**config.mk**
```make
export PLATFORM = asap7
export DESIGN_NAME = rom_bus_master_flat
export DESIGN_NICKNAME = d
export VERILOG_FILES = /design/src/rtl/rom_bus_master_if.sv /design/src/rtl/rom_bus_master.sv /design/src/flat_wrapper.sv
export SDC_FILE = /design/constraint.sdc
export NUM_CORES = 1
export LEC_CHECK = 0
export BUFFER_PORTS_ARGS = -buffer_cell BUFx2_ASAP7_75t_R
export CAP_MARGIN = 20
export CELL_PAD_IN_SITES_DETAIL_PLACEMENT = 2
export CELL_PAD_IN_SITES_GLOBAL_PLACEMENT = 2
export CORE_UTILIZATION = 30
export CORNER = BC
export CTS_BUF_LIST = BUFx2_ASAP7_75t_R BUFx4_ASAP7_75t_R BUFx8_ASAP7_75t_R
export DETAILED_ROUTE_END_ITERATION = 10
export PLACE_DENSITY = 0.78
export SLEW_MARGIN = 10
export SYNTH_ARGS = -nofsm -noshare
export SYNTH_HDL_FRONTEND = slang
export SYNTH_SLANG_ARGS = --single-unit
```
**constraint.sdc**
```tcl
# times in ps, capacitances in fF
create_clock -name clock -period 170 [get_ports clock]
set_input_delay 17 -clock clock [delete_from_list [all_inputs] [get_ports clock]]
set_output_delay 17 -clock clock [all_outputs]
set_load 0.5 [all_outputs]
```
**src/rtl/rom_bus_master_if.sv**
```systemverilog
// Multiplexed 4-bit ROM/IO bus pins shared by the bus master and its ROM responders.
interface rom_bus_master_if;
  logic [3:0] data_i;
  logic [3:0] data_o;
  logic       data_en;
  logic       sync;
  logic       cmd;

  modport master (
    input  data_i,
    output data_o,
    output data_en,
    output sync,
    output cmd
  );

  modport slave (
    output data_i,
    input  data_o,
    input  data_en,
    input  sync,
    input  cmd
  );
endinterface

```
**src/rtl/rom_bus_master.sv**
```systemverilog
// CPU-side initiator for the 4-bit ROM/IO bus: subcycle sequencer, nibble-serial fetch,
// opcode capture and SRC / I/O-write issue. Every output is a flop fed from next-state.
module rom_bus_master #(
  parameter logic [11:0] RESET_PC = 12'h000
) (
  input  logic             clock,
  input  logic             reset,
  rom_bus_master_if.master bus,
  input  logic [11:0]      pc,
  input  logic             src_req,
  input  logic [7:0]       src_data,
  input  logic             io_req,
  input  logic [3:0]       io_data,
  output logic [7:0]       inst,
  output logic             inst_valid,
  output logic             src_done,
  output logic             io_done
);

  localparam int unsigned ADDR_W = 12;
  localparam int unsigned NIB_W  = 4;
  localparam int unsigned OP_W   = 8;

  typedef enum logic [2:0] {
    SC_A1 = 3'd0,
    SC_A2 = 3'd1,
    SC_A3 = 3'd2,
    SC_M1 = 3'd3,
    SC_M2 = 3'd4,
    SC_X1 = 3'd5,
    SC_X2 = 3'd6,
    SC_X3 = 3'd7
  } subcycle_e;

  subcycle_e         phase, phase_nxt;
  logic [ADDR_W-1:0] addr, addr_nxt;
  logic              src_act, src_act_nxt;
  logic              io_act, io_act_nxt;
  logic [OP_W-1:0]   src_reg, src_reg_nxt;
  logic [NIB_W-1:0]  io_reg, io_reg_nxt;
  logic [OP_W-1:0]   inst_nxt;
  logic [NIB_W-1:0]  data_o_nxt;
  logic              data_en_nxt;
  logic              cmd_nxt;
  logic              sync_nxt;
  logic              inst_valid_nxt;
  logic              src_done_nxt;
  logic              io_done_nxt;

  // State and output registers; reset lands directly in the address phase of RESET_PC.
  always_ff @(posedge clock or posedge reset) begin
    if (reset) begin
      phase       <= SC_A1;
      addr        <= RESET_PC;
      src_act     <= 1'b0;
      io_act      <= 1'b0;
      src_reg     <= '0;
      io_reg      <= '0;
      inst        <= '0;
      bus.data_o  <= RESET_PC[NIB_W-1:0];
      bus.data_en <= 1'b1;
      bus.cmd     <= 1'b1;
      bus.sync    <= 1'b0;
      inst_valid  <= 1'b0;
      src_done    <= 1'b0;
      io_done     <= 1'b0;
    end else begin
      phase       <= phase_nxt;
      addr        <= addr_nxt;
      src_act     <= src_act_nxt;
      io_act      <= io_act_nxt;
      src_reg     <= src_reg_nxt;
      io_reg      <= io_reg_nxt;
      inst        <= inst_nxt;
      bus.data_o  <= data_o_nxt;
      bus.data_en <= data_en_nxt;
      bus.cmd     <= cmd_nxt;
      bus.sync    <= sync_nxt;
      inst_valid  <= inst_valid_nxt;
      src_done    <= src_done_nxt;
      io_done     <= io_done_nxt;
    end
  end

  // Next-state and output decode; outputs are decoded for the subcycle being entered.
  always_comb begin
    phase_nxt      = subcycle_e'(3'(phase + 3'd1));
    addr_nxt       = addr;
    src_act_nxt    = src_act;
    io_act_nxt     = io_act;
    src_reg_nxt    = src_reg;
    io_reg_nxt     = io_reg;
    inst_nxt       = inst;
    data_o_nxt     = '0;
    data_en_nxt    = 1'b0;
    cmd_nxt        = 1'b1;
    sync_nxt       = 1'b0;
    inst_valid_nxt = 1'b0;
    src_done_nxt   = 1'b0;
    io_done_nxt    = 1'b0;

    // Per-cycle requests are taken only at the edge closing X3; SRC has priority over I/O.
    if (phase == SC_X3) begin
      addr_nxt    = pc;
      src_act_nxt = src_req;
      io_act_nxt  = io_req & ~src_req;
      src_reg_nxt = src_data;
      io_reg_nxt  = io_data;
    end

    if (phase == SC_M1) inst_nxt[7:4] = bus.data_i;
    if (phase == SC_M2) inst_nxt[3:0] = bus.data_i;

    unique case (phase_nxt)
      SC_A1: begin
        data_en_nxt = 1'b1;
        data_o_nxt  = addr_nxt[3:0];
      end
      SC_A2: begin
        data_en_nxt = 1'b1;
        data_o_nxt  = addr_nxt[7:4];
      end
      SC_A3: begin
        data_en_nxt = 1'b1;
        data_o_nxt  = addr_nxt[11:8];
      end
      SC_M1: ;
      SC_M2: begin
        if (io_act_nxt) cmd_nxt = 1'b0;
      end
      SC_X1: begin
        inst_valid_nxt = 1'b1;
      end
      SC_X2: begin
        if (src_act_nxt) begin
          cmd_nxt     = 1'b0;
          data_en_nxt = 1'b1;
          data_o_nxt  = src_reg_nxt[7:4];
        end else if (io_act_nxt) begin
          data_en_nxt = 1'b1;
          data_o_nxt  = io_reg_nxt;
        end
      end
      SC_X3: begin
        sync_nxt     = 1'b1;
        src_done_nxt = src_act_nxt;
        io_done_nxt  = io_act_nxt;
        if (src_act_nxt) begin
          data_en_nxt = 1'b1;
          data_o_nxt  = src_reg_nxt[3:0];
        end
      end
      default: ;
    endcase
  end

endmodule

```
**src/flat_wrapper.sv**
```systemverilog
// flat-port wrapper written by rule: the top's interface ports become plain ports
module rom_bus_master_flat 
#(
  parameter logic [11:0] RESET_PC = 12'h000
)
  (clock, reset, pc, src_req, src_data, io_req, io_data, inst, inst_valid, src_done, io_done, bus_data_i, bus_data_o, bus_data_en, bus_sync, bus_cmd);
  rom_bus_master_if bus_i ();
  input  logic clock;
  input  logic reset;
  input  logic [11:0] pc;
  input  logic src_req;
  input  logic [7:0] src_data;
  input  logic io_req;
  input  logic [3:0] io_data;
  output logic [7:0] inst;
  output logic inst_valid;
  output logic src_done;
  output logic io_done;
  input wire logic [$bits(bus_i.data_i)-1:0] bus_data_i;
  output wire logic [$bits(bus_i.data_o)-1:0] bus_data_o;
  output wire logic [$bits(bus_i.data_en)-1:0] bus_data_en;
  output wire logic [$bits(bus_i.sync)-1:0] bus_sync;
  output wire logic [$bits(bus_i.cmd)-1:0] bus_cmd;
  assign bus_i.data_i = bus_data_i;
  assign bus_data_o = bus_i.data_o;
  assign bus_data_en = bus_i.data_en;
  assign bus_sync = bus_i.sync;
  assign bus_cmd = bus_i.cmd;
  rom_bus_master #(.RESET_PC(RESET_PC)) u_core (.clock(clock), .reset(reset), .bus(bus_i), .pc(pc), .src_req(src_req), .src_data(src_data), .io_req(io_req), .io_data(io_data), .inst(inst), .inst_valid(inst_valid), .src_done(src_done), .io_done(io_done));
endmodule
```
Word-level counts from Yosys, hierarchy flattened
Cells that the tools add are included.

storage, ports and cells
  flip-flop bits (word level) = 47
  latch bits = 0
  bits in writable memories = 0
  ROM bits = 0
  bits of input ports = 32
  output and inout bits = 18
  word-level logic and storage cells = 49
  memories = 0

cells by class
  $add $sub $neg = 1
  multipliers = 0
  div/mod/pow operators = 0
  order comparisons = 0
  eq/ne operators = 9
  shifts and indexed selects = 0
  muxes and demuxes = 20
  bitwise logic cells = 2
  reductions and logical operators = 2

operators by type and width
  cell                                           count
  case mux 4 bit (5 select lines)                1
  == test 3 bit, second input constant           6
  two-way mux 4 bit                              4
  two-way mux 12 bit                             1
  two-way mux 1 bit                              11
  two-way mux 8 bit                              1
  == test 3 x 2 -> 1 bit, second input constant  2
  adder 3 x 1 -> 3 bit, second input constant    1
  == test 3 x 1 -> 1 bit, second input constant  1
  logical NOT 3 bit                              1
  case mux 1 bit (3 select lines)                1
  OR reduction 3 bit                             1
  case mux 1 bit (2 select lines)                1
  bitwise AND 1 bit                              1
  inverter 1 bit                                 1

Longest topological paths before layout
Gate-level depths: netlist of the first run.

  word-level depth = 6
  gate-level depth with buffers = 6

Least setup slack after synthesis of the first run
OpenSTA, ideal clock, no wires.

  kind = register -> register
  start = register u_core.phase[0]
  end = register u_core.bus.data_o[1] (netlist name)
  setup time = 14.7 ps
  data arrival time = 143.9 ps
  required time = 155.3 ps
  setup slack = 11.4 ps
  cell stages (with the launch flop) = 6
  buffers on the path = 1
  clock period less this slack = 158.6 ps
  cell sequence = DFFASRHQNx1 -> BUFx6f -> INVx2 -> AND3x1 -> AO221x1 -> AO211x2

between the ends
  cells in the longest elaborated chain, start to end = 5
  elaborated cells on any way between the ends = 16
  those cells by class = 1 x add/sub; 5 x eq/ne; 9 x mux; 1 x reduce/logical

RTL lines
  element                                                       RTL line               text
  start: declaration                                            rom_bus_master.sv:35   subcycle_e phase, phase_nxt;
  start signal: assignment                                      rom_bus_master.sv:68   phase <= phase_nxt;
  branches (longest 4 deep; another with adder 3 x 1 -> 3 bit)  n/a
  case mux 4 bit (5 select lines) *                             rom_bus_master.sv:114  unique case (phase_nxt)
  net u_core.data_o_nxt[1]                                      rom_bus_master.sv:42   logic [NIB_W-1:0] data_o_nxt;

Mark *: on every way through the listed nets, which the timed path passes.
A chain may end at the register's enable or synchronous reset.

Final worst setup path of the first run
  start = register u_core.phase[1]
  end = register u_core.bus.data_o[2] (netlist name)

between the ends
  cells in the longest elaborated chain, start to end = 5
  elaborated cells on any way between the ends = 16
  those cells by class = 1 x add/sub; 5 x eq/ne; 9 x mux; 1 x reduce/logical

RTL lines
  element                                                       RTL line
  branches (longest 4 deep; another with adder 3 x 1 -> 3 bit)  n/a
  case mux 4 bit (5 select lines) *                             rom_bus_master.sv:114
  net u_core.data_o_nxt[2]                                      rom_bus_master.sv:42

Marked as above.

==> impl_metrics.xml, run 1 <==
<?xml version="1.0" encoding="UTF-8"?>
<metrics>
  <group name="global_route">
    <metric name="wire_length_of_the_first_global_routing_pass" unit="um">1088</metric>
    <metric name="pin_count_of_the_biggest_net_entering_global_routing" unit="">44</metric>
    <metric name="via_count_of_the_first_global_routing_pass" unit="">2253</metric>
    <metric name="grt_usage" unit="">0.06068</metric>
    <metric name="gr-total-overflow" unit="">0</metric>
  </group>
  <group name="floorplanning">
    <metric name="core_area" unit="sq um">96.05</metric>
    <metric name="dieHeight" unit="um">11.95</metric>
    <metric name="dieWidth" unit="um">11.95</metric>
    <metric name="io_pins" unit="">50</metric>
    <metric name="start_util" unit="">0.3092</metric>
    <metric name="floorplan.rows" unit="">36</metric>
    <metric name="total_die_area" unit="sq um">142.8</metric>
  </group>
  <group name="clock_network">
    <metric name="numCtsBuffers" unit="">5</metric>
    <metric name="cts_max_path_buffers" unit="">2</metric>
    <metric name="clock_sink_count" unit="">43</metric>
    <metric name="cts_tree" unit="">done</metric>
    <metric name="clock_latency" unit="ps">41</metric>
    <metric name="cts_h_tree_depth" unit="">2</metric>
    <metric name="cts-root-buf" unit="">BUFx2_ASAP7_75t_R</metric>
    <metric name="cts.clk_slew.worst_paths" unit="ps">31</metric>
  </group>
  <group name="power_and_ir_drop">
    <metric name="power.share.combinational" unit="">0.162</metric>
    <metric name="pwr-share-seq" unit="">0.511</metric>
    <metric name="sw_frac_of_total" unit="">0.2938</metric>
    <metric name="fin_total_pwr" unit="uW">605.7</metric>
    <metric name="clock_power_share" unit="">0.328</metric>
    <metric name="p_switching" unit="uW">178.0</metric>
    <metric name="power_density" unit="mW/mm^2">14050</metric>
    <metric name="p_int" unit="uW">427.7</metric>
    <metric name="peakVddDrop" unit="V">0.003704</metric>
    <metric name="leakage" unit="uW">0.02273</metric>
  </group>
  <group name="timing">
    <metric name="min_period_over_period" unit="">0.9975</metric>
    <metric name="relSlewSlack" unit="">0.7590</metric>
    <metric name="min_period" unit="ps">169.6</metric>
    <metric name="final_max_slew_viol_count" unit="">0</metric>
    <metric name="hold_violations" unit="">0</metric>
    <metric name="worst_clock_skew" unit="ps">4.434</metric>
    <metric name="setup_violations" unit="">0</metric>
    <metric name="achievable-frequency" unit="MHz">5897</metric>
    <metric name="worst-slew-pin-transition" unit="ps">77.11</metric>
    <metric name="rsz_0062_raised_after_global_routing" unit="">true</metric>
  </group>
  <group name="critical_path">
    <metric name="worst-endpoint-required" unit="ps">207</metric>
    <metric name="worst_ep_arrival_time" unit="ps">207</metric>
    <metric name="crit_path_max_fanout" unit="">8</metric>
    <metric name="top_cell_family_by_delay_on_the_critical_path" unit="">compound AO/OA/AOI/OAI gates</metric>
    <metric name="startpoint_kind_of_the_worst_setup_timing_path" unit="">flop</metric>
    <metric name="timing_worst_setup_path_type" unit="">flop to flop</metric>
    <metric name="critical_path_buf_inv_count" unit="">1</metric>
    <metric name="critical_path.cell_chain" unit="">BUFx6f, AND2x2, AO32x1, AO221x1, AO211x2</metric>
    <metric name="endpoint_kind" unit="">flop</metric>
    <metric name="cpMaxStageDelayCell" unit="">DFFASRHQNx1_ASAP7_75t_R</metric>
    <metric name="cp_slowest_stage_delay" unit="ps">61</metric>
  </group>
  <group name="logic_synthesis">
    <metric name="yosysSeqAreaShare" unit="">0.5488</metric>
    <metric name="synth_largest_type_area_fraction" unit="">0.5488</metric>
    <metric name="synth_largest_area_cell" unit="">DFFASRHQNx1_ASAP7_75t_R</metric>
    <metric name="post_synth_inst_count" unit="">196</metric>
    <metric name="synthesis.area" unit="sq um">29.70</metric>
    <metric name="post_synth.cell_area_avg" unit="sq um">0.1515</metric>
    <metric name="netlist_cell_types" unit="">26</metric>
    <metric name="synth-seq-cells" unit="">43</metric>
    <metric name="ys_warn_count" unit="">1</metric>
    <metric name="post_synth_main_area_contributors" unit="">DFFASRHQNx1_ASAP7_75t_R 55%, AO21x1_ASAP7_75t_R 5.9%, INVx1_ASAP7_75t_R 5.0%</metric>
  </group>
  <group name="layout">
    <metric name="mostFrequentLayoutCells" unit="">93 x BUFx2_ASAP7_75t_R, 43 x DFFASRHQNx1_ASAP7_75t_R, 43 x TIEHIx1_ASAP7_75t_R</metric>
    <metric name="fraction_of_layout_cells_with_a_size_suffix_above_1" unit="">0.4845</metric>
    <metric name="layout.cells.non_filler" unit="">427</metric>
    <metric name="antenna-diode-count" unit="">0</metric>
    <metric name="nNetsFinal" unit="">386</metric>
    <metric name="utilization_after_layout" unit="">0.4488</metric>
    <metric name="leading_cell_type_in_the_layout_fill_and_taps_excluded" unit="">BUFx2_ASAP7_75t_R</metric>
    <metric name="area_growth_syn_to_layout" unit="%">45.17</metric>
  </group>
  <group name="placement">
    <metric name="place.gp.congestion" unit="">0.5256</metric>
    <metric name="place_inst" unit="">365</metric>
    <metric name="port_buffers" unit="">49</metric>
    <metric name="dp.final_hpwl" unit="um">507.8</metric>
  </group>
  <group name="drt">
    <metric name="dr.pass1.iters" unit="">3</metric>
    <metric name="routed_wire_length_per_instance" unit="um">1.698</metric>
    <metric name="avgViaCountPerCell" unit="">5.356</metric>
    <metric name="postRouteAntennaNets" unit="">0</metric>
    <metric name="drt_wl_total" unit="um">725</metric>
    <metric name="routed-via-count" unit="">2287</metric>
    <metric name="dr.first_iter.drc_count" unit="">47</metric>
    <metric name="routed-wl-m3" unit="um">365</metric>
    <metric name="route.detailed.drc" unit="">0</metric>
    <metric name="drt-m2-wl" unit="um">278</metric>
    <metric name="routed-wl-m4" unit="um">56</metric>
  </group>
  <group name="outcome">
    <metric name="status" unit="">finished clean</metric>
  </group>
  <group name="flow_run">
    <metric name="cap_viol_max_count" unit="">0</metric>
  </group>
  <group name="worst_hold_path">
    <metric name="worstHoldPathType" unit="">input port to async pin</metric>
  </group>
</metrics>
[through the flow]
stage	setup TNS, ps	setup WS (ps)	area (sq um)	hold slack [ps]
after global placement	0	4.195	37.88	31.81
final	0	0.4203	43.11	3.983
after floorplan	0	11.38	31.54	19.92
after global routing	-3.535	-1.486	43.11	1.952
after detailed placement	0	0.4761	37.88	32.14
after CTS	0	1.891	41.39	0.1810
[path summary, 6_finish.rpt]
path                                 start                    to  slack [ps]  cells past startpoint
hold / removal                       reset        u_core.io_done           4                      4
setup reg to reg           u_core.phase[1]  u_core.bus.data_o[2]         0.4                      5
min in group clock             src_data[0]     u_core.src_reg[0]           9                      4
setup / recovery           u_core.phase[1]  u_core.bus.data_o[2]         0.4                      5
hold reg to reg             u_core.addr[8]        u_core.addr[8]          48                      2
max in group asynchronous            reset    u_core.bus.data_en         132                      4
[logic make-up (layout without fill, tap and decap cells)]
| group | after synthesis | count (layout) | share of synthesized area |
|---|---|---|---|
| other | 1 | 43 | 0.001473 |
| buffers and inverters | 47 | 164 | 0.09524 |
| AND/OR/NAND/NOR | 58 | 58 | 0.1807 |
| flip-flops | 43 | 43 | 0.5488 |
| XOR/XNOR | 1 | 1 | 0.005400 |
| AO/OA/AOI/OAI | 46 | 46 | 0.1684 |
[repair_timing]
action / CTS / global route
pin swaps: 0 / 4
endpoints found under the hold margin: 65 / 4
gates resized for setup: 1 / 8
hold buffers: 34 / 4
setup buffers: 4 / 11
cloned: 0 / 1
endpoints found under the setup margin: 3 / 3
[power groups by stage]
stage                     Clock, uW  Combinational, uW  Sequential [uW]
after floorplan                   0               45.6              318
after global placement            0               75.8              317
after detailed placement          0               76.6              317
after CTS                       200               93.7              309
after global routing            214                104              310
final                           198               98.0              309
[worst min-delay path: cells and delay by family]
family | cells | cell delay [ps]
buffers and inverters | 4 | 49
[routing by layer]
layer  track usage  vias to the layer above  part of all wire
M4         0.02330                       26             0.077
M7               0                        -                 0
M1               -                      902                 -
M3          0.1250                      101              0.50
M2          0.1325                     1258              0.38
M5         0.01608                        0             0.033
M6               0                        0                 0
[layout make-up]
cell class              instances  area, sq um
inverters                      36        1.604
multi-input cells             105        10.79
repair buffers                120        9.769
clock inverters                 2       0.1312
well taps                      72        2.100
flip-flops and latches         43        16.30
tie cells                      43        1.881
fillers                       645        52.94
clock buffers                   6       0.5395
[cells in the mapped netlist, drive strengths merged]
cell       number
OR2             5
AO21           23
XOR2            1
OA211           1
NAND2           2
AO32            2
NOR2           15
BUF            11
AOI21           1
DFFASRHQN      43
AND3            8
AND4            6
INV            36
NOR3            1
AOI211          1
AO22            4
AO211           2
TIEHI           1
OR3             8
AO221           2
AND2           13
OA21           10
No activity file was read; power rests on OpenSTA's default activity.
==> inputs of run 2 (changes only) <==
Settings changed: CELL_PAD_IN_SITES_DETAIL_PLACEMENT 2 to 1, CELL_PAD_IN_SITES_GLOBAL_PLACEMENT 2 to 1, PLACE_DENSITY 0.78 to 0.69.
==> run 2 against run 1 <==
  * Design area decreased by 2.1%
  * Highest routed layer unchanged
  * Sequential power about the same
  * Die area unchanged
  * Via count decreased by 6.1%
==> impl_metrics.xml, run 2 (synthesis results as in run 1) <==
<?xml version="1.0" encoding="UTF-8"?>
<metrics>
  <group name="floorplanning">
    <metric name="dieWidth" unit="um">11.95</metric>
    <metric name="start_util" unit="">0.3092</metric>
    <metric name="total_die_area" unit="sq um">142.8</metric>
    <metric name="core_area" unit="sq um">96.05</metric>
    <metric name="floorplan.rows" unit="">36</metric>
    <metric name="dieHeight" unit="um">11.95</metric>
    <metric name="io_pins" unit="">50</metric>
  </group>
  <group name="placement">
    <metric name="dp.final_hpwl" unit="um">472.5</metric>
    <metric name="port_buffers" unit="">49</metric>
    <metric name="place_ws" unit="ps">-3.343</metric>
    <metric name="place.gp.congestion" unit="">0.5383</metric>
  </group>
  <group name="timing">
    <metric name="min_period" unit="ps">166.2</metric>
    <metric name="relSlewSlack" unit="">0.8449</metric>
    <metric name="hold_violations" unit="">0</metric>
    <metric name="worst-slew-pin-transition" unit="ps">49.62</metric>
    <metric name="worst_clock_skew" unit="ps">3.437</metric>
    <metric name="achievable-frequency" unit="MHz">6017</metric>
    <metric name="final_max_slew_viol_count" unit="">0</metric>
    <metric name="setup_violations" unit="">0</metric>
    <metric name="rsz_0062_raised_after_global_routing" unit="">true</metric>
    <metric name="final.setup.worst_slack" unit="ps">3.791</metric>
    <metric name="min_period_over_period" unit="">0.9777</metric>
  </group>
  <group name="drt">
    <metric name="routed_wire_length_per_instance" unit="um">1.513</metric>
    <metric name="dr.first_iter.drc_count" unit="">46</metric>
    <metric name="postRouteAntennaNets" unit="">0</metric>
    <metric name="avgViaCountPerCell" unit="">5.199</metric>
    <metric name="routed-via-count" unit="">2147</metric>
    <metric name="dr.pass1.iters" unit="">3</metric>
    <metric name="route.detailed.drc" unit="">0</metric>
    <metric name="drt_wl_total" unit="um">625</metric>
  </group>
  <group name="clock_network">
    <metric name="cts_tree" unit="">done</metric>
    <metric name="clock_sink_count" unit="">43</metric>
    <metric name="cts.clk_slew.worst_paths" unit="ps">25</metric>
    <metric name="cts-root-buf" unit="">BUFx2_ASAP7_75t_R</metric>
    <metric name="numCtsBuffers" unit="">5</metric>
    <metric name="cts_max_path_buffers" unit="">2</metric>
    <metric name="clock_latency" unit="ps">39</metric>
    <metric name="cts_h_tree_depth" unit="">2</metric>
  </group>
  <group name="critical_path">
    <metric name="crit_path_max_fanout" unit="">10</metric>
    <metric name="endpoint_kind" unit="">flop</metric>
    <metric name="worst_ep_arrival_time" unit="ps">204</metric>
    <metric name="startpoint_kind_of_the_worst_setup_timing_path" unit="">flop</metric>
    <metric name="timing_worst_setup_path_type" unit="">flop to flop</metric>
    <metric name="worst-endpoint-required" unit="ps">208</metric>
  </group>
  <group name="layout">
    <metric name="area_growth_syn_to_layout" unit="%">42.12</metric>
    <metric name="multi_input_comb_area" unit="sq um">11.01</metric>
    <metric name="leading_cell_type_in_the_layout_fill_and_taps_excluded" unit="">BUFx2_ASAP7_75t_R</metric>
    <metric name="register_area" unit="sq um">16.30</metric>
    <metric name="antenna-diode-count" unit="">0</metric>
    <metric name="mostFrequentLayoutCells" unit="">85 x BUFx2_ASAP7_75t_R, 43 x DFFASRHQNx1_ASAP7_75t_R, 43 x TIEHIx1_ASAP7_75t_R</metric>
    <metric name="nNetsFinal" unit="">374</metric>
    <metric name="filler_cell_count" unit="">638</metric>
    <metric name="fraction_of_layout_cells_with_a_size_suffix_above_1" unit="">0.4663</metric>
  </group>
  <group name="outcome">
    <metric name="status" unit="">finished clean</metric>
  </group>
  <group name="worst_hold_path">
    <metric name="worstHoldPathType" unit="">input port to flop</metric>
  </group>
  <group name="global_route">
    <metric name="gr-total-overflow" unit="">0</metric>
    <metric name="pin_count_of_the_biggest_net_entering_global_routing" unit="">26</metric>
    <metric name="via_count_of_the_first_global_routing_pass" unit="">2176</metric>
    <metric name="wire_length_of_the_first_global_routing_pass" unit="um">1000</metric>
    <metric name="grt_usage" unit="">0.05565</metric>
  </group>
  <group name="power_and_ir_drop">
    <metric name="leakage" unit="uW">0.02193</metric>
    <metric name="peakVddDrop" unit="V">0.003602</metric>
    <metric name="power_density" unit="mW/mm^2">13190</metric>
    <metric name="fin_total_pwr" unit="uW">556.8</metric>
  </group>
  <group name="flow_run">
    <metric name="cap_viol_max_count" unit="">0</metric>
  </group>
</metrics>
-- run 2: worst max-delay path: stages (launching register included) --
cell and delay (ps):
DFFASRHQNx1_ASAP7_75t_R 57, BUFx6f_ASAP7_75t_R 22, BUFx3_ASAP7_75t_R 14, OR3x1_ASAP7_75t_R 28
BUFx3_ASAP7_75t_R 24, OA21x2_ASAP7_75t_R 20
-- run 2: worst paths after layout --
check	from	endpoint	slack (ps)	cells after the start
max in group asynchronous	reset	u_core.bus.data_en	109	5
min in group asynchronous	reset	u_core.src_act	7	4
min reg2reg	u_core.addr[5]	u_core.addr[5]	49	2
min	io_req	u_core.io_act	2	3
max	u_core.phase[0]	u_core.io_reg[0]	4	5
max reg2reg	u_core.phase[0]	u_core.io_reg[0]	4	5
-- run 2: where the power goes --
group | switching, uW | internal (uW) | total, uW
Combinational | 41.9 | 49.7 | 91.6
Sequential | 6.86 | 302 | 309
Clock | 109 | 47.6 | 156
Total | 157 | 399 | 557
-- run 2: repair_timing --
action                     4_1_cts  5_1_grt
resized for setup                3        9
setup buffers                    8        6
setup endpoints to repair        8        4
hold buffers                    27        3
hold endpoints to repair        26        3
pin swaps                        0        2
-- run 2: cell type report --
type	count	area share
flip-flops and latches	43	0.3862
multi-input cells	105	0.2608
clock buffers	6	0.01036
repair buffers	108	0.2097
well taps	72	0.04974
tie cells	43	0.04456
inverters	36	0.03869
-- run 2: metrics by stage --
step                TNS (ps)  instances  instance area, sq um    util  hold slack, ps
global route          -4.734        413                 42.21  0.4394          0.2505
global placement           0        363                 37.59  0.3913           25.85
finish                     0        413                 42.21  0.4394           1.640
CTS                        0        404                 40.90  0.4258          0.1053
floorplan                  0        238                 31.54       -           19.92
detailed placement    -6.285        363                 37.59  0.3913           25.71
-- run 2: per-layer routing --
| metal | up-vias | GRT usage | wire (um) |
|---|---|---|---|
| M1 | 876 | - | - |
| M2 | 1168 | 0.1214 | 247 |
| M3 | 77 | 0.1129 | 303 |
| M4 | 26 | 0.01783 | 41 |
| M5 | 0 | 0.02085 | 32 |
| M6 | 0 | 0 | 0 |
| M7 | - | 0 | 0 |
==> inputs of run 3 (changes only) <==
Settings changed: CORE_ASPECT_RATIO set to 0.6.
==> run 3 against run 2 <==
  * The flow now finishes with violations (hold timing)
  * Combinational power rose by 2%
  * Register-to-register slack is essentially flat
  * Final cell count decreased by 2.7%
  * Worst hold slack got worse by 3.1 ps
  * Non-clock buffer count rose by 3
  * Design area is 1.8% lower
  * Total power rose by 9.5%
  * Clock skew decreased by 1.3 ps
  * Sequential power about the same
  * Core utilization fell by 1.1 points
  * Setup slack lost 0.37 ps
==> impl_metrics.xml, run 3 (synthesis results as in run 1) <==
<?xml version="1.0" encoding="UTF-8"?>
<metrics>
  <group name="critical_path">
    <metric name="crit_path_max_fanout" unit="">9</metric>
    <metric name="critical_path_buf_inv_count" unit="">1</metric>
    <metric name="setup.reg_to_reg.worst_slack" unit="ps">3</metric>
    <metric name="endpoint_kind" unit="">flop</metric>
    <metric name="worst_ep_arrival_time" unit="ps">196</metric>
    <metric name="cp_slowest_stage_delay" unit="ps">45</metric>
    <metric name="top_cell_family_by_delay_on_the_critical_path" unit="">flip-flops</metric>
    <metric name="worst-endpoint-required" unit="ps">199</metric>
    <metric name="cpMaxStageDelayCell" unit="">DFFASRHQNx1_ASAP7_75t_R</metric>
    <metric name="startpoint_kind_of_the_worst_setup_timing_path" unit="">flop</metric>
    <metric name="critical_path.cell_chain" unit="">BUFx3, NOR2x1, AND3x2, AO221x1, AO211x2</metric>
    <metric name="timing_worst_setup_path_type" unit="">flop to flop</metric>
  </group>
  <group name="power_and_ir_drop">
    <metric name="power_density" unit="mW/mm^2">14720</metric>
    <metric name="leakage" unit="uW">0.02113</metric>
    <metric name="fin_total_pwr" unit="uW">609.9</metric>
    <metric name="peakVddDrop" unit="V">0.004062</metric>
  </group>
  <group name="floorplanning">
    <metric name="dieHeight" unit="um">9.707</metric>
    <metric name="start_util" unit="">0.3070</metric>
    <metric name="core_area" unit="sq um">96.75</metric>
    <metric name="floorplan.rows" unit="">28</metric>
    <metric name="total_die_area" unit="sq um">144.1</metric>
    <metric name="dieWidth" unit="um">14.85</metric>
    <metric name="io_pins" unit="">50</metric>
  </group>
  <group name="timing">
    <metric name="achievable-frequency" unit="MHz">6003</metric>
    <metric name="rsz_0062_raised_after_global_routing" unit="">false</metric>
    <metric name="hold_violations" unit="">3</metric>
    <metric name="worst_clock_skew" unit="ps">2.148</metric>
    <metric name="relSlewSlack" unit="">0.6348</metric>
    <metric name="setup_violations" unit="">0</metric>
    <metric name="final_max_slew_viol_count" unit="">0</metric>
    <metric name="holdWs" unit="ps">-1.435</metric>
    <metric name="min_period_over_period" unit="">0.9799</metric>
    <metric name="worst-slew-pin-transition" unit="ps">116.9</metric>
    <metric name="setup_tns" unit="ps">0</metric>
    <metric name="min_period" unit="ps">166.6</metric>
  </group>
  <group name="layout">
    <metric name="layout.cells.non_filler" unit="">402</metric>
    <metric name="filler_cell_count" unit="">641</metric>
    <metric name="register_area" unit="sq um">16.30</metric>
    <metric name="utilization_after_layout" unit="">0.4283</metric>
    <metric name="leading_cell_type_in_the_layout_fill_and_taps_excluded" unit="">BUFx2_ASAP7_75t_R</metric>
    <metric name="fraction_of_layout_cells_with_a_size_suffix_above_1" unit="">0.4595</metric>
    <metric name="multi_input_comb_area" unit="sq um">10.60</metric>
    <metric name="antenna-diode-count" unit="">0</metric>
    <metric name="nNetsFinal" unit="">377</metric>
    <metric name="area_growth_syn_to_layout" unit="%">39.52</metric>
    <metric name="mostFrequentLayoutCells" unit="">87 x BUFx2_ASAP7_75t_R, 43 x DFFASRHQNx1_ASAP7_75t_R, 43 x TIEHIx1_ASAP7_75t_R</metric>
  </group>
  <group name="placement">
    <metric name="place.gp.congestion" unit="">0.5158</metric>
    <metric name="place_inst" unit="">350</metric>
    <metric name="port_buffers" unit="">49</metric>
    <metric name="dp.final_hpwl" unit="um">503.1</metric>
  </group>
  <group name="drt">
    <metric name="dr.first_iter.drc_count" unit="">43</metric>
    <metric name="routed-via-count" unit="">2253</metric>
    <metric name="drt_wl_total" unit="um">660</metric>
    <metric name="avgViaCountPerCell" unit="">5.604</metric>
    <metric name="dr.pass1.iters" unit="">4</metric>
    <metric name="postRouteAntennaNets" unit="">0</metric>
    <metric name="routed_wire_length_per_instance" unit="um">1.642</metric>
    <metric name="route.detailed.drc" unit="">0</metric>
  </group>
  <group name="global_route">
    <metric name="pin_count_of_the_biggest_net_entering_global_routing" unit="">44</metric>
    <metric name="via_count_of_the_first_global_routing_pass" unit="">2102</metric>
    <metric name="grt_usage" unit="">0.05619</metric>
    <metric name="gr-total-overflow" unit="">0</metric>
    <metric name="wire_length_of_the_first_global_routing_pass" unit="um">1042</metric>
  </group>
  <group name="flow_run">
    <metric name="cap_viol_max_count" unit="">0</metric>
  </group>
  <group name="outcome">
    <metric name="violated_checks" unit="">hold timing</metric>
    <metric name="status" unit="">complete, but fails checks</metric>
  </group>
  <group name="clock_network">
    <metric name="numCtsBuffers" unit="">5</metric>
    <metric name="clock_latency" unit="ps">42</metric>
    <metric name="cts_tree" unit="">done</metric>
    <metric name="clock_sink_count" unit="">43</metric>
    <metric name="cts-root-buf" unit="">BUFx4_ASAP7_75t_R</metric>
    <metric name="cts.clk_slew.worst_paths" unit="ps">18</metric>
    <metric name="cts_max_path_buffers" unit="">2</metric>
    <metric name="cts_h_tree_depth" unit="">2</metric>
  </group>
  <group name="worst_hold_path">
    <metric name="worstHoldPathType" unit="">input port to async pin</metric>
  </group>
</metrics>
-- run 3: cell type report --
class | count | share of cell area
timing repair buffer | 111 | 0.2101
inverter | 36 | 0.03871
tap | 56 | 0.03941
tie | 43 | 0.04539
multi-input combinational | 105 | 0.2558
sequential | 43 | 0.3934
clock inverter | 1 | 0.001407
clock buffer | 7 | 0.01583
-- run 3: per-stage QoR --
stage / setup slack, ps / cell area (sq um)
global route: 0.5506 / 41.44
detailed placement: -3.004 / 37.21
global placement: 0.04588 / 37.21
floorplan: 11.38 / 31.54
CTS: 1.630 / 40.58
finish: 3.419 / 41.44
-- run 3: path summary, 6_finish.rpt --
check,startpoint,end,cells past startpoint
max,u_core.phase[2],u_core.bus.data_o[2],5
min,reset,u_core.bus.data_o[0],3
max reg2reg,u_core.phase[2],u_core.bus.data_o[2],5
min reg2reg,u_core.addr[6],u_core.addr[6],2
max in group asynchronous,reset,u_core.bus.data_en,3
min in group clock,src_data[2],u_core.src_reg[2],3
-- run 3: metal layers --
layer	global-route usage	share of wire	wire length, um
M2	0.1537	0.49	323
M3	0.08777	0.40	265
M4	0.01778	0.065	43
M5	0.01915	0.041	27
M6	0	0	0
M7	0	0	0
-- run 3: worst reg2reg max path, delay by kind of cell, from the launching register on --
kind	cells	stage delay, ps
AOI/OAI and AO/OA	2	44
DFF	1	45
and+or+nand+nor	2	42
buffers and inverters	1	23
-- run 3: timing repair --
action,CTS,global route
cloned,0,1
resized for setup,2,1
setup endpoints to repair,2,4
hold endpoints to repair,25,2
hold buffers,33,2
setup buffers,2,6
-- run 3: report_power, final --
part / internal (uW) / switching, uW / leakage [uW]
clock: 87.6 / 119 / 0.000500
sequential: 303 / 6.33 / 0.00505
combinational: 50.5 / 43.0 / 0.0156
total: 441 / 168 / 0.0211
